<file path="src/rtl/branch_flag_ctrl.sv">
// branch_flag_ctrl: resolves conditional branches against N/Z/V, stalling while a needed flag is in flight.
// Optional BRANCH_PERF_EN adds stall_cycles / taken_cnt performance counters.
module branch_flag_ctrl #(
    parameter int EX_LAT    = 2,
    parameter int STALL_MAX = 7
) (
    input  logic       clk,
    input  logic       rst,
    input  logic       issue_valid,
    input  logic [3:0] issue_opcode,
    input  logic [2:0] flags,
    input  logic       br_valid,
    input  logic [2:0] br_cond,
    input  logic       fetch_ready,
    input  logic       flush,
    output logic       stall,
    output logic       br_resolved,
    output logic       br_taken,
    output logic       err
`ifdef BRANCH_PERF_EN
    ,
    output logic [15:0] stall_cycles,
    output logic [15:0] taken_cnt
`endif
);
    // The write stage is covered by bypass, so only the stages before it are tracked.
    localparam int PD = (EX_LAT > 1) ? EX_LAT - 1 : 1;
    localparam int CW = ($clog2(STALL_MAX + 1) > 3) ? $clog2(STALL_MAX + 1) : 3;
    localparam logic [CW-1:0] SMAX = CW'(STALL_MAX);
    localparam logic [7:0][2:0] NEED = {3'b000, 3'b001, 3'b110, 3'b110,
                                        3'b100, 3'b110, 3'b010, 3'b010};

    typedef enum logic [1:0] {IDLE, WAIT, HOLD} state_t;

    state_t           state, state_next;
    logic [PD-1:0][2:0] pend;
    logic [2:0]       mask, busy, need;
    logic [CW-1:0]    cnt;
    logic             n, z, v;
    logic             hazard, cond, held, wait_hit, resolving;

    assign {n, z, v} = flags;

    always_comb begin
        mask = {issue_opcode <= 4'd1,
                issue_opcode <= 4'd7 && issue_opcode != 4'd3 && issue_opcode != 4'd6,
                issue_opcode <= 4'd1};
        need = NEED[br_cond];
        busy = '0;
        for (int i = 0; i < PD; i++) busy |= pend[i];
        hazard = (EX_LAT > 1) && |(need & busy);
    end

    always_comb begin
        cond = 1'b1;
        case (br_cond)
            3'b000: cond = !z;
            3'b001: cond = z;
            3'b010: cond = !z && !n;
            3'b011: cond = n;
            3'b100: cond = z || !n;
            3'b101: cond = n || z;
            3'b110: cond = v;
            3'b111: cond = 1'b1;
        endcase
    end

    always_ff @(posedge clk or negedge rst) begin
        if (!rst) state <= IDLE;
        else      state <= state_next;
    end

    always_comb begin
        state_next = flush            ? IDLE :
                     state == HOLD    ? (fetch_ready ? IDLE : HOLD) :
                     !br_valid        ? IDLE :
                     hazard           ? WAIT :
                     fetch_ready      ? IDLE : HOLD;
    end

    always_comb begin
        br_resolved = rst && !flush && (state == HOLD || (br_valid && !hazard));
        br_taken    = br_resolved && (state == HOLD ? held : cond);
        stall       = rst && !flush && (state == HOLD || (br_valid && (hazard || !fetch_ready)));
        resolving   = br_resolved && state != HOLD;
        wait_hit    = !flush && state == WAIT && br_valid && hazard;
    end

    always_ff @(posedge clk or negedge rst) begin
        if (!rst) begin
            pend <= '0;
            cnt  <= '0;
            held <= 1'b0;
            err  <= 1'b0;
        end else begin
            pend[0] <= (issue_valid && !flush) ? mask : 3'b000;
            for (int i = 1; i < PD; i++) pend[i] <= flush ? 3'b000 : pend[i-1];
            cnt  <= !wait_hit ? '0 : (cnt < SMAX ? cnt + 1'b1 : cnt);
            held <= (resolving && !fetch_ready) ? cond : held;
            err  <= err || (wait_hit && cnt + 1'b1 >= SMAX);
        end
    end

`ifdef BRANCH_PERF_EN
    always_ff @(posedge clk or negedge rst) begin
        if (!rst) begin
            stall_cycles <= '0;
            taken_cnt    <= '0;
        end else begin
            stall_cycles <= stall_cycles + 16'(stall && stall_cycles != 16'hFFFF);
            taken_cnt    <= taken_cnt + 16'(br_resolved && fetch_ready && br_taken);
        end
    end
`endif
endmodule

</file>
<file path="config.mk">
export PLATFORM = ihp-sg13g2
export DESIGN_NAME = branch_flag_ctrl
export DESIGN_NICKNAME = d
export VERILOG_FILES = /design/src/rtl/branch_flag_ctrl.sv
export SDC_FILE = /design/constraint.sdc
export NUM_CORES = 1
export LEC_CHECK = 0
export ABC_CLOCK_PERIOD_IN_PS = 1720
export BUFFER_PORTS_ARGS = -buffer_cell sg13g2_buf_2
export CAP_MARGIN = 25
export CORE_AREA = 20 20 83 86
export DETAILED_ROUTE_END_ITERATION = 10
export DIE_AREA = 0 0 103 106
export GPL_TIMING_DRIVEN = 0
export PLACE_DENSITY_LB_ADDON = 0.08
export SYNTH_ARGS = -nofsm -noshare
export SYNTH_HDL_FRONTEND = slang
export SYNTH_SLANG_ARGS = --single-unit
export TNS_END_PERCENT = 100
</file>
<file path="constraint.sdc">
create_clock -name clk -period 1.72 [get_ports clk]
set_input_delay 0.172 -clock clk [delete_from_list [all_inputs] [get_ports clk]]
set_output_delay 0.172 -clock clk [all_outputs]
set_load 0.01 [all_outputs]
</file>
==> results of run 1 <==
final cells by class:
type | instances | area, um^2
Clock buffer | 3 | 27.2
Clock inverter | 1 | 5.44
Fill cell | 263 | 2580
Inverter | 6 | 32.7
Multi-Input combinational cell | 51 | 497
Sequential cell | 9 | 441
Timing Repair Buffer | 21 | 187
cells in the mapped netlist:
library cell and n:
nor2_1 6, mux2_1 1, nand3_1 2, nand3b_1 2
nor2b_1 3, nor3_1 3, o21ai_1 3, nand4_1 2
nand2b_1 4, a21o_1 3, and3_1 1, a221oi_1 2
or2_1 2, inv_1 6, dfrbpq_1 9, xor2_1 1
a22oi_1 1, nand2_1 4, a21oi_1 9, and2_1 2
worst paths after layout:
check	endpoint	slack (ns)	cells after the start
worst max-delay path	stall	0.56	5
worst min-delay path	busy[0]	0.12	2
worst max register to register	err	0.68	4
worst min register to register	err	0.29	2
max in group asynchronous	cnt[0]	1.30	2
min in group asynchronous	cnt[2]	0.32	2
report_power, final:
group / internal [mW] / switching [mW] / total, mW
sequential: 0.289 / 0.00283 / 0.292
combinational: 0.0252 / 0.0245 / 0.0497
clock: 0.0365 / 0.0510 / 0.0877
total: 0.351 / 0.0784 / 0.430
state kept, by name, indices dropped and copies added, names as in the netlist:
register,flops
err,1
cnt,3
state,2
held,1
busy,2
per-layer routing:
metal / vias to the layer above / GRT usage, %
Metal4: 0 / 0
Metal3: 6 / 5.27
Metal1: 287 / -
Metal5: - / 0
Metal2: 235 / 6.44
stage by stage:
step	cells	worst slack [ns]	hold slack, ns
finish	91	0.555	0.123
global route	91	0.459	0.113
CTS	91	0.556	0.117
detailed placement	87	0.595	0.274
global placement	85	0.614	0.278
floorplan	66	0.891	0.230
cells by family (layout without fill, tap and decap cells):
family / Yosys count / in the layout / share of synthesized area [%]
xor gates and xnor gates: 1 / 1 / 1.50
AOI/OAI and AO/OA: 18 / 18 / 19.2
DFF: 9 / 9 / 45.4
and+or+nand+nor: 31 / 31 / 28.6
muxes: 1 / 1 / 1.87
buffers and inverters: 6 / 31 / 3.36
worst max-delay path, cell delays in order (launching register included):
cell and delay, ns:
dfrbpq_1 0.21, nand2b_1 0.07, a22oi_1 0.19, nand3_1 0.16, a21oi_1 0.10, buf_2 0.10
==> results.ini, run 1 <==
[outcome]
result_of_the_run=finished, final reports clean

[critical_path]
setup.worst_path.end_class=output port
worstPathArrival_ns=0.99
cp_data_required_time_ns=1.55
worstSetupStartpoint=busy[0]
critical_r2r_launch=busy[0]
crit_type=register to output port
kind_of_launch_point_of_the_worst_setup_path=register
crit_fanout=5

[floorplanning]
start_util_pct=25.7
design.portCount=20
tap-cell-count=0
die_w_um=103
die-area_um2=10900
rows=16
floorplan.die.height_um=106
core_area_um2=3770

[drt]
metal3_wirelength_mm=1.02
initialDrtViolationCount=39
tritonroute_pass_1_iters=4
post_drt_wl_per_cell_um=22.1
ant_nets=0
metal4_wirelength_um=47
viasPerCell=5.80
top_layer=Metal4
drc=0
routed-via-count=528
wirelength_mm=2.01
wirelength_metal2_um=941

[synthesis]
post_synth.cell_area_avg_um2=14.7
synth_seq_area_share_pct=45.4
mappedNetlistNets=82
synth_top_area_cell=dfrbpq_1
synth_seq_cells=9
synth.top_cell.area_share_pct=45.4
ys_types=20
syn_inst=66
netlist_top_cells_area=dfrbpq_1, a21oi_1, nor2_1
netlist_area_um2=971
synth.yosys.warnings=1

[place]
dpl.hpwl_mm=1.65
area_after_detailed_placement_um2=1160
global_placer_s_final_weighted_congestion=0.527
numPortBuffers=19

[power_and_ir_drop]
power_density_nw_per_um2=361
fin_total_pwr_mw=0.430
vdd.ir_drop.worst_mv=0.827
cellLeakagePower_nw=163

[global_route]
grt_antenna_before_repair=0
global_route_wire_length_before_repair_mm=3.30
number_of_global_route_vias_before_repair=561
overflow=0
grt_use_total_pct=2.89
grt_start_max_net_pins=9

[cts]
cts_htree_levels=1
cts_inserted_buffers=3
clockRootBuffer=buf_2
postCtsHoldBufs=0
clkTransAtPathRegs_ns=0.06
clock-sinks=9
post-cts-setup-buffer-count=0
tritoncts=done
insertion_delay_ns=0.17
clock_tree.buffer_depth=2
cts_resized=0

[finish]
mostFrequentLayoutCells=buf_2, a21oi_1, dfrbpq_1, inv_1, nor2_1
nNetsFinal=108
final_cell_area_um2=1190
antenna_cells_inserted=0
area_growth_syn_to_layout_pct=22.6
layout-drive-gt1-share_pct=24.2
final_core_util_pct=31.5
most_common_cell_after_layout_fill_and_taps_aside=buf_2

[sta]
post-route-min-period_ns=1.16
fin_worst_skew_ns=0.00676
setup_total_negative_slack_ns=0
setup_viol=0
setup_repair_after_global_routing_missed_its_margin=no
fmax_mhz=858
max_fanout_violation_count=0
finalCritPeriodShare_pct=67.7
slew_viol_final=0
final-hold-violation-count=0
max_slew.worst_pin.slew_ns=0.247
relSlewSlack_pct=90.2

[hold_path]
timing.hold.worst.start=issue_opcode[1]
hold_path_class=primary input to register

[flow_run]
max_cap_violations=0

Note: power is estimated with default switching activity, not from simulation.
==> inputs of run 2 (changes only) <==
--- a/config.mk
+++ b/config.mk
@@ -5,7 +5,7 @@
 export SDC_FILE = /design/constraint.sdc
 export NUM_CORES = 1
 export LEC_CHECK = 0
-export ABC_CLOCK_PERIOD_IN_PS = 1720
+export ABC_CLOCK_PERIOD_IN_PS = 1050
 export BUFFER_PORTS_ARGS = -buffer_cell sg13g2_buf_2
 export CAP_MARGIN = 25
 export CORE_AREA = 20 20 83 86
==> constraint.sdc (replaced) <==
create_clock -name clk -period 1.05 [get_ports clk]
set_input_delay 0.105 -clock clk [delete_from_list [all_inputs] [get_ports clk]]
set_output_delay 0.105 -clock clk [all_outputs]
set_load 0.01 [all_outputs]
==> results.ini, run 2 (synthesized netlist as in run 1, its figures left out) <==
[place]
global_placer_s_final_weighted_congestion=0.527  ; unchanged
dpl.hpwl_mm=1.65  ; unchanged
numPortBuffers=19  ; unchanged

[finish]
most_common_cell_after_layout_fill_and_taps_aside=buf_2
final.fill_count=264  ; +0.38%
largest_register_ffs=3  ; unchanged
mostFrequentLayoutCells=buf_2, a21oi_1, dfrbpq_1, inv_1, buf_1
register_with_the_highest_flop_count=cnt
nNetsFinal=114  ; +5.6%
area_growth_syn_to_layout_pct=27.9
antenna_cells_inserted=0  ; unchanged
layout-drive-gt1-share_pct=25.8  ; +1.6 points

[drt]
ant_nets=0  ; unchanged
post_drt_wl_per_cell_um=21.3  ; -3.6%
initialDrtViolationCount=35  ; -10%
viasPerCell=5.46  ; -5.8%
drc=0  ; unchanged
wirelength_mm=2.07  ; +2.8%
tritonroute_pass_1_iters=4  ; unchanged
routed-via-count=530  ; +0.38%

[hold_path]
timing.hold.worst.start=issue_opcode[1]
worstHoldEndpoint=busy[0]
hold_path_class=primary input to register
worst_hold_path.num_cells=2  ; unchanged

[sta]
post-route-min-period_ns=1.03
fin_worst_skew_ns=0.00588  ; -0.000875 ns
max_slew.worst_pin.slew_ns=0.230  ; -0.0167 ns
setup_repair_after_global_routing_missed_its_margin=yes
relSlewSlack_pct=90.8  ; +0.66 points
max_fanout_violation_count=0  ; unchanged
finalCritPeriodShare_pct=97.9
final-hold-violation-count=0  ; unchanged
setup_viol=0  ; unchanged
fmax_mhz=973
slew_viol_final=0  ; unchanged
setup_total_negative_slack_ns=0  ; unchanged

[cts]
clock_tree.buffer_depth=2  ; unchanged
postCtsHoldBufs=0  ; unchanged
clkTransAtPathRegs_ns=0.06  ; about the same
cts_inserted_buffers=3  ; unchanged
cts_htree_levels=1  ; unchanged
insertion_delay_ns=0.17  ; about the same
tritoncts=done
clockRootBuffer=buf_2
clock-sinks=9  ; unchanged

[global_route]
number_of_global_route_vias_before_repair=558  ; -0.53%
global_route_wire_length_before_repair_mm=3.30  ; -0.21%
grt_antenna_before_repair=0  ; unchanged
grt_use_total_pct=2.88  ; -0.0096 points
overflow=0  ; unchanged
grt_start_max_net_pins=9  ; unchanged

[critical_path]
critical_r2r_launch=busy[0]
crit_fanout=5  ; unchanged
reg_to_reg_critical_path_endpoint=err
setup.reg_to_reg.worst_slack_ns=0.09  ; -0.59 ns
setup.worst_path.end_class=output port
cp_data_required_time_ns=0.94  ; -0.61 ns
crit_type=register to output port
worstPathArrival_ns=0.92  ; -0.07 ns
kind_of_launch_point_of_the_worst_setup_path=register
r2r_cells=5  ; +1

[power_and_ir_drop]
fin_total_pwr_mw=0.710  ; +65%
cellLeakagePower_nw=160  ; -1.9%
power_density_nw_per_um2=572  ; +58%
vdd.ir_drop.worst_mv=1.78  ; +120%

[floorplanning]
design.portCount=20  ; unchanged
start_util_pct=25.7  ; unchanged
rows=16  ; unchanged
core_area_um2=3770  ; unchanged
die-area_um2=10900  ; unchanged
tap-cell-count=0  ; unchanged
die_w_um=103  ; unchanged
floorplan.die.height_um=106  ; unchanged

[flow_run]
max_cap_violations=0  ; unchanged

[outcome]
result_of_the_run=finished, final reports clean

run 2: cell count changes in the layout (fill, tap and decap cells not counted), sizes merged:
cell,delta
buf,+6
run 2: what timing repair did:
item                                    CTS  global route
gates resized for setup                   0             2
setup buffers                             1             5
endpoints found under the setup margin    3             4
pin swaps                                 1             1
run 2: layout make-up:
class	instances	area [um^2]	area share [%]
multi-input cells	51	501	40.4
flip-flops and latches	9	443	35.7
repair buffers	27	232	18.7
inverters	6	32.7	2.63
clock buffers	3	27.2	2.19
clock inverters	1	5.44	0.439
run 2: per-layer routing:
metal,vias up,GRT usage (%),wire length (um)
Metal5,-,0,0
Metal4,0,0,54
Metal3,7,5.23,1020
Metal2,224,6.44,994
Metal1,299,-,-
run 2: worst max-delay path: stages, from the launching register on:
cell and delay (ns):
dfrbpq_2 0.21, nand2b_1 0.06, a22oi_1 0.08, buf_2 0.11
nand3_1 0.10, a21oi_1 0.09, buf_2 0.10
run 2: through the flow:
stage                     util, %  setup slack (ns)  std cells  cell area, um^2  hold WS (ns)
after floorplan                 -             0.228         66              971         0.163
after global placement       30.3            0.0106         85             1140         0.234
after detailed placement     30.7           0.00947         87             1160         0.235
after CTS                    31.8           0.00111         92             1200        0.0498
after global routing         32.9           -0.0408         97             1240        0.0412
final                        32.9            0.0219         97             1240        0.0554
run 2: how the worst max path moves through the flow:
stage | startpoint | endpoint | slack (ns) | cells past startpoint
2_1_floorplan | busy[0] | err | 0.23 | 4
3_5_place_dp | br_cond[2] | err | 0.009 | 5
3_3_place_gp | br_cond[2] | err | 0.01 | 5
4_1_cts | busy[0] | stall | 0.001 | 6
6_report | busy[0] | stall | 0.02 | 6
5_1_grt | busy[0] | stall | -0.04 | 6
run 2: report_power, final:
group / switching, mW / internal [mW]
clock: 0.0829 / 0.0598
combinational: 0.0420 / 0.0458
sequential: 0.00461 / 0.474
total: 0.129 / 0.580
==> inputs of run 3 (changes only) <==
--- a/config.mk
+++ b/config.mk
@@ -12,6 +12,7 @@
 export DETAILED_ROUTE_END_ITERATION = 10
 export DIE_AREA = 0 0 103 106
 export GPL_TIMING_DRIVEN = 0
+export MAX_ROUTING_LAYER = Metal4
 export PLACE_DENSITY_LB_ADDON = 0.08
 export SYNTH_ARGS = -nofsm -noshare
 export SYNTH_HDL_FRONTEND = slang
==> results.ini, run 3 (synthesized netlist as in run 1, its figures left out) <==
[cts]
insertion_delay_ns=0.16  ; about the same
clock-sinks=9  ; unchanged
cts_inserted_buffers=3  ; unchanged
clockRootBuffer=buf_2
cts_htree_levels=1  ; unchanged
clock_tree.buffer_depth=2  ; unchanged
tritoncts=done
postCtsHoldBufs=0  ; unchanged
clkTransAtPathRegs_ns=0.06  ; about the same

[sta]
post-route-min-period_ns=1.02  ; -0.00526 ns
final-hold-violation-count=0  ; unchanged
max_slew.worst_pin.slew_ns=0.223  ; -0.00668 ns
setup_viol=0  ; unchanged
finalCritPeriodShare_pct=97.4  ; -0.50 points
fmax_mhz=978  ; +0.51%
slew_viol_final=0  ; unchanged
fin_worst_skew_ns=0.00549  ; -0.000392 ns
max_fanout_violation_count=0  ; unchanged
setup_repair_after_global_routing_missed_its_margin=yes
relSlewSlack_pct=91.1  ; +0.27 points
fin_hold_ws_ns=0.0569  ; +0.00150 ns

[finish]
final.fill_count=264  ; unchanged
final-seq-area_um2=443  ; unchanged
nNetsFinal=114  ; unchanged
mostFrequentLayoutCells=buf_2, a21oi_1, dfrbpq_1, inv_1, buf_1
final_cell_area_um2=1240  ; unchanged
register_with_the_highest_flop_count=cnt
layout-drive-gt1-share_pct=25.8  ; unchanged
most_common_cell_after_layout_fill_and_taps_aside=buf_2
area_growth_syn_to_layout_pct=27.9  ; unchanged
antenna_cells_inserted=0  ; unchanged
largest_register_ffs=3  ; unchanged
multi_input_comb_area_um2=501  ; unchanged

[critical_path]
r2r_cells=5  ; unchanged
critical-path-top-delay-family=compound AO/OA/AOI/OAI gates
max_incr_delay_on_cp_ns=0.21  ; about the same
worstPathArrival_ns=0.92  ; about the same
crit_fanout=5  ; unchanged
worst-path-stages=6  ; unchanged
worst_path_most_repeated_cell=buf_2
crit_type=register to output port
reg_to_reg_critical_path_endpoint=err
setup.worst_path.end_class=output port
worstPathCellList=nand2b_1, a22oi_1, buf_2, a21o_1, a21oi_1, buf_2
worstSetupStartpoint=busy[0]
slowest_stage=dfrbpq_2
worst-path-buf-inv=2  ; unchanged
kind_of_launch_point_of_the_worst_setup_path=register
crit_path_end=br_resolved
setup.reg_to_reg.worst_slack_ns=0.09  ; about the same
critical_r2r_launch=busy[0]
cp_data_required_time_ns=0.94  ; about the same

[power_and_ir_drop]
power_density_nw_per_um2=571  ; about the same
vdd.ir_drop.worst_mv=1.79  ; +0.21%
cellLeakagePower_nw=160  ; unchanged

[place]
dpl.hpwl_mm=1.65  ; unchanged
global_placer_s_final_weighted_congestion=0.654  ; +24%
numPortBuffers=19  ; unchanged
area_after_detailed_placement_um2=1160  ; unchanged

[floorplanning]
design.portCount=20  ; unchanged
tap-cell-count=0  ; unchanged
rows=16  ; unchanged
floorplan.die.height_um=106  ; unchanged
core_area_um2=3770  ; unchanged
die_w_um=103  ; unchanged
die-area_um2=10900  ; unchanged
start_util_pct=25.7  ; unchanged

[hold_path]
worst_hold_path.num_cells=2  ; unchanged
hold_path_class=primary input to register

[drt]
wirelength_mm=2.08  ; +0.48%
routed-via-count=529  ; -0.19%
ant_nets=0  ; unchanged
initialDrtViolationCount=28  ; -20%
drc=0  ; unchanged
tritonroute_pass_1_iters=4  ; unchanged
viasPerCell=5.45  ; -0.19%
post_drt_wl_per_cell_um=21.4  ; +0.48%

[global_route]
overflow=0  ; unchanged
grt_start_max_net_pins=9  ; unchanged
number_of_global_route_vias_before_repair=560  ; +0.36%
global_route_wire_length_before_repair_mm=3.30  ; +0.21%
grt_use_total_pct=4.09  ; +1.2 points
grt_antenna_before_repair=0  ; unchanged

[outcome]
result_of_the_run=finished, final reports clean

[flow_run]
max_cap_violations=0  ; unchanged

run 3: cell counts in the layout (fill, tap and decap cells not counted):
No cell type changed its count.
run 3: how the worst min path moves through the flow:
| stage | startpoint | endpoint | slack (ns) |
|---|---|---|---|
| after CTS | issue_opcode[1] | busy[0] | 0.05 |
| after global placement | issue_opcode[1] | busy[0] | 0.23 |
| after detailed placement | issue_opcode[1] | busy[0] | 0.23 |
| final | issue_opcode[1] | busy[0] | 0.06 |
| after global routing | issue_opcode[1] | busy[0] | 0.04 |
| after floorplan | issue_opcode[2] | busy[0] | 0.16 |
run 3: what timing repair did:
action                                  4_1_cts  5_1_grt
endpoints found under the setup margin        3        4
setup buffers                                 1        5
gates resized for setup                       0        2
gates cloned                                  0        0
pin swaps                                     1        1
run 3: cell type report:
| class | instances | share of cell area [%] |
|---|---|---|
| clock inverter | 1 | 0.439 |
| timing repair buffer | 27 | 18.7 |
| clock buffer | 3 | 2.19 |
| multi-input combinational | 51 | 40.4 |
| sequential | 9 | 35.7 |
| inverter | 6 | 2.63 |
run 3: layer usage:
layer	GRT usage, %	routed length, um
Metal3	5.23	1010
Metal5	-	0
Metal2	6.57	1010
Metal4	0	53
run 3: through the flow:
stage / util (%) / worst slack (ns) / std cells / total power [mW] / setup TNS (ns)
2_1_floorplan: - / 0.228 / 66 / 0.524 / 0
3_3_place_gp: 30.3 / 0.0106 / 85 / 0.567 / 0
3_5_place_dp: 30.7 / 0.00947 / 87 / 0.569 / 0
4_1_cts: 31.8 / 0.00111 / 92 / 0.709 / 0
5_1_grt: 32.9 / -0.0438 / 97 / 0.736 / -0.106
6_report: 32.9 / 0.0272 / 97 / 0.709 / 0
run 3: power by group:
| part | total (mW) | switching (mW) | internal [mW] |
|---|---|---|---|
| registers | 0.479 | 0.00460 | 0.474 |
| logic | 0.0878 | 0.0420 | 0.0458 |
| clock network | 0.142 | 0.0823 | 0.0598 |
| total | 0.709 | 0.129 | 0.580 |
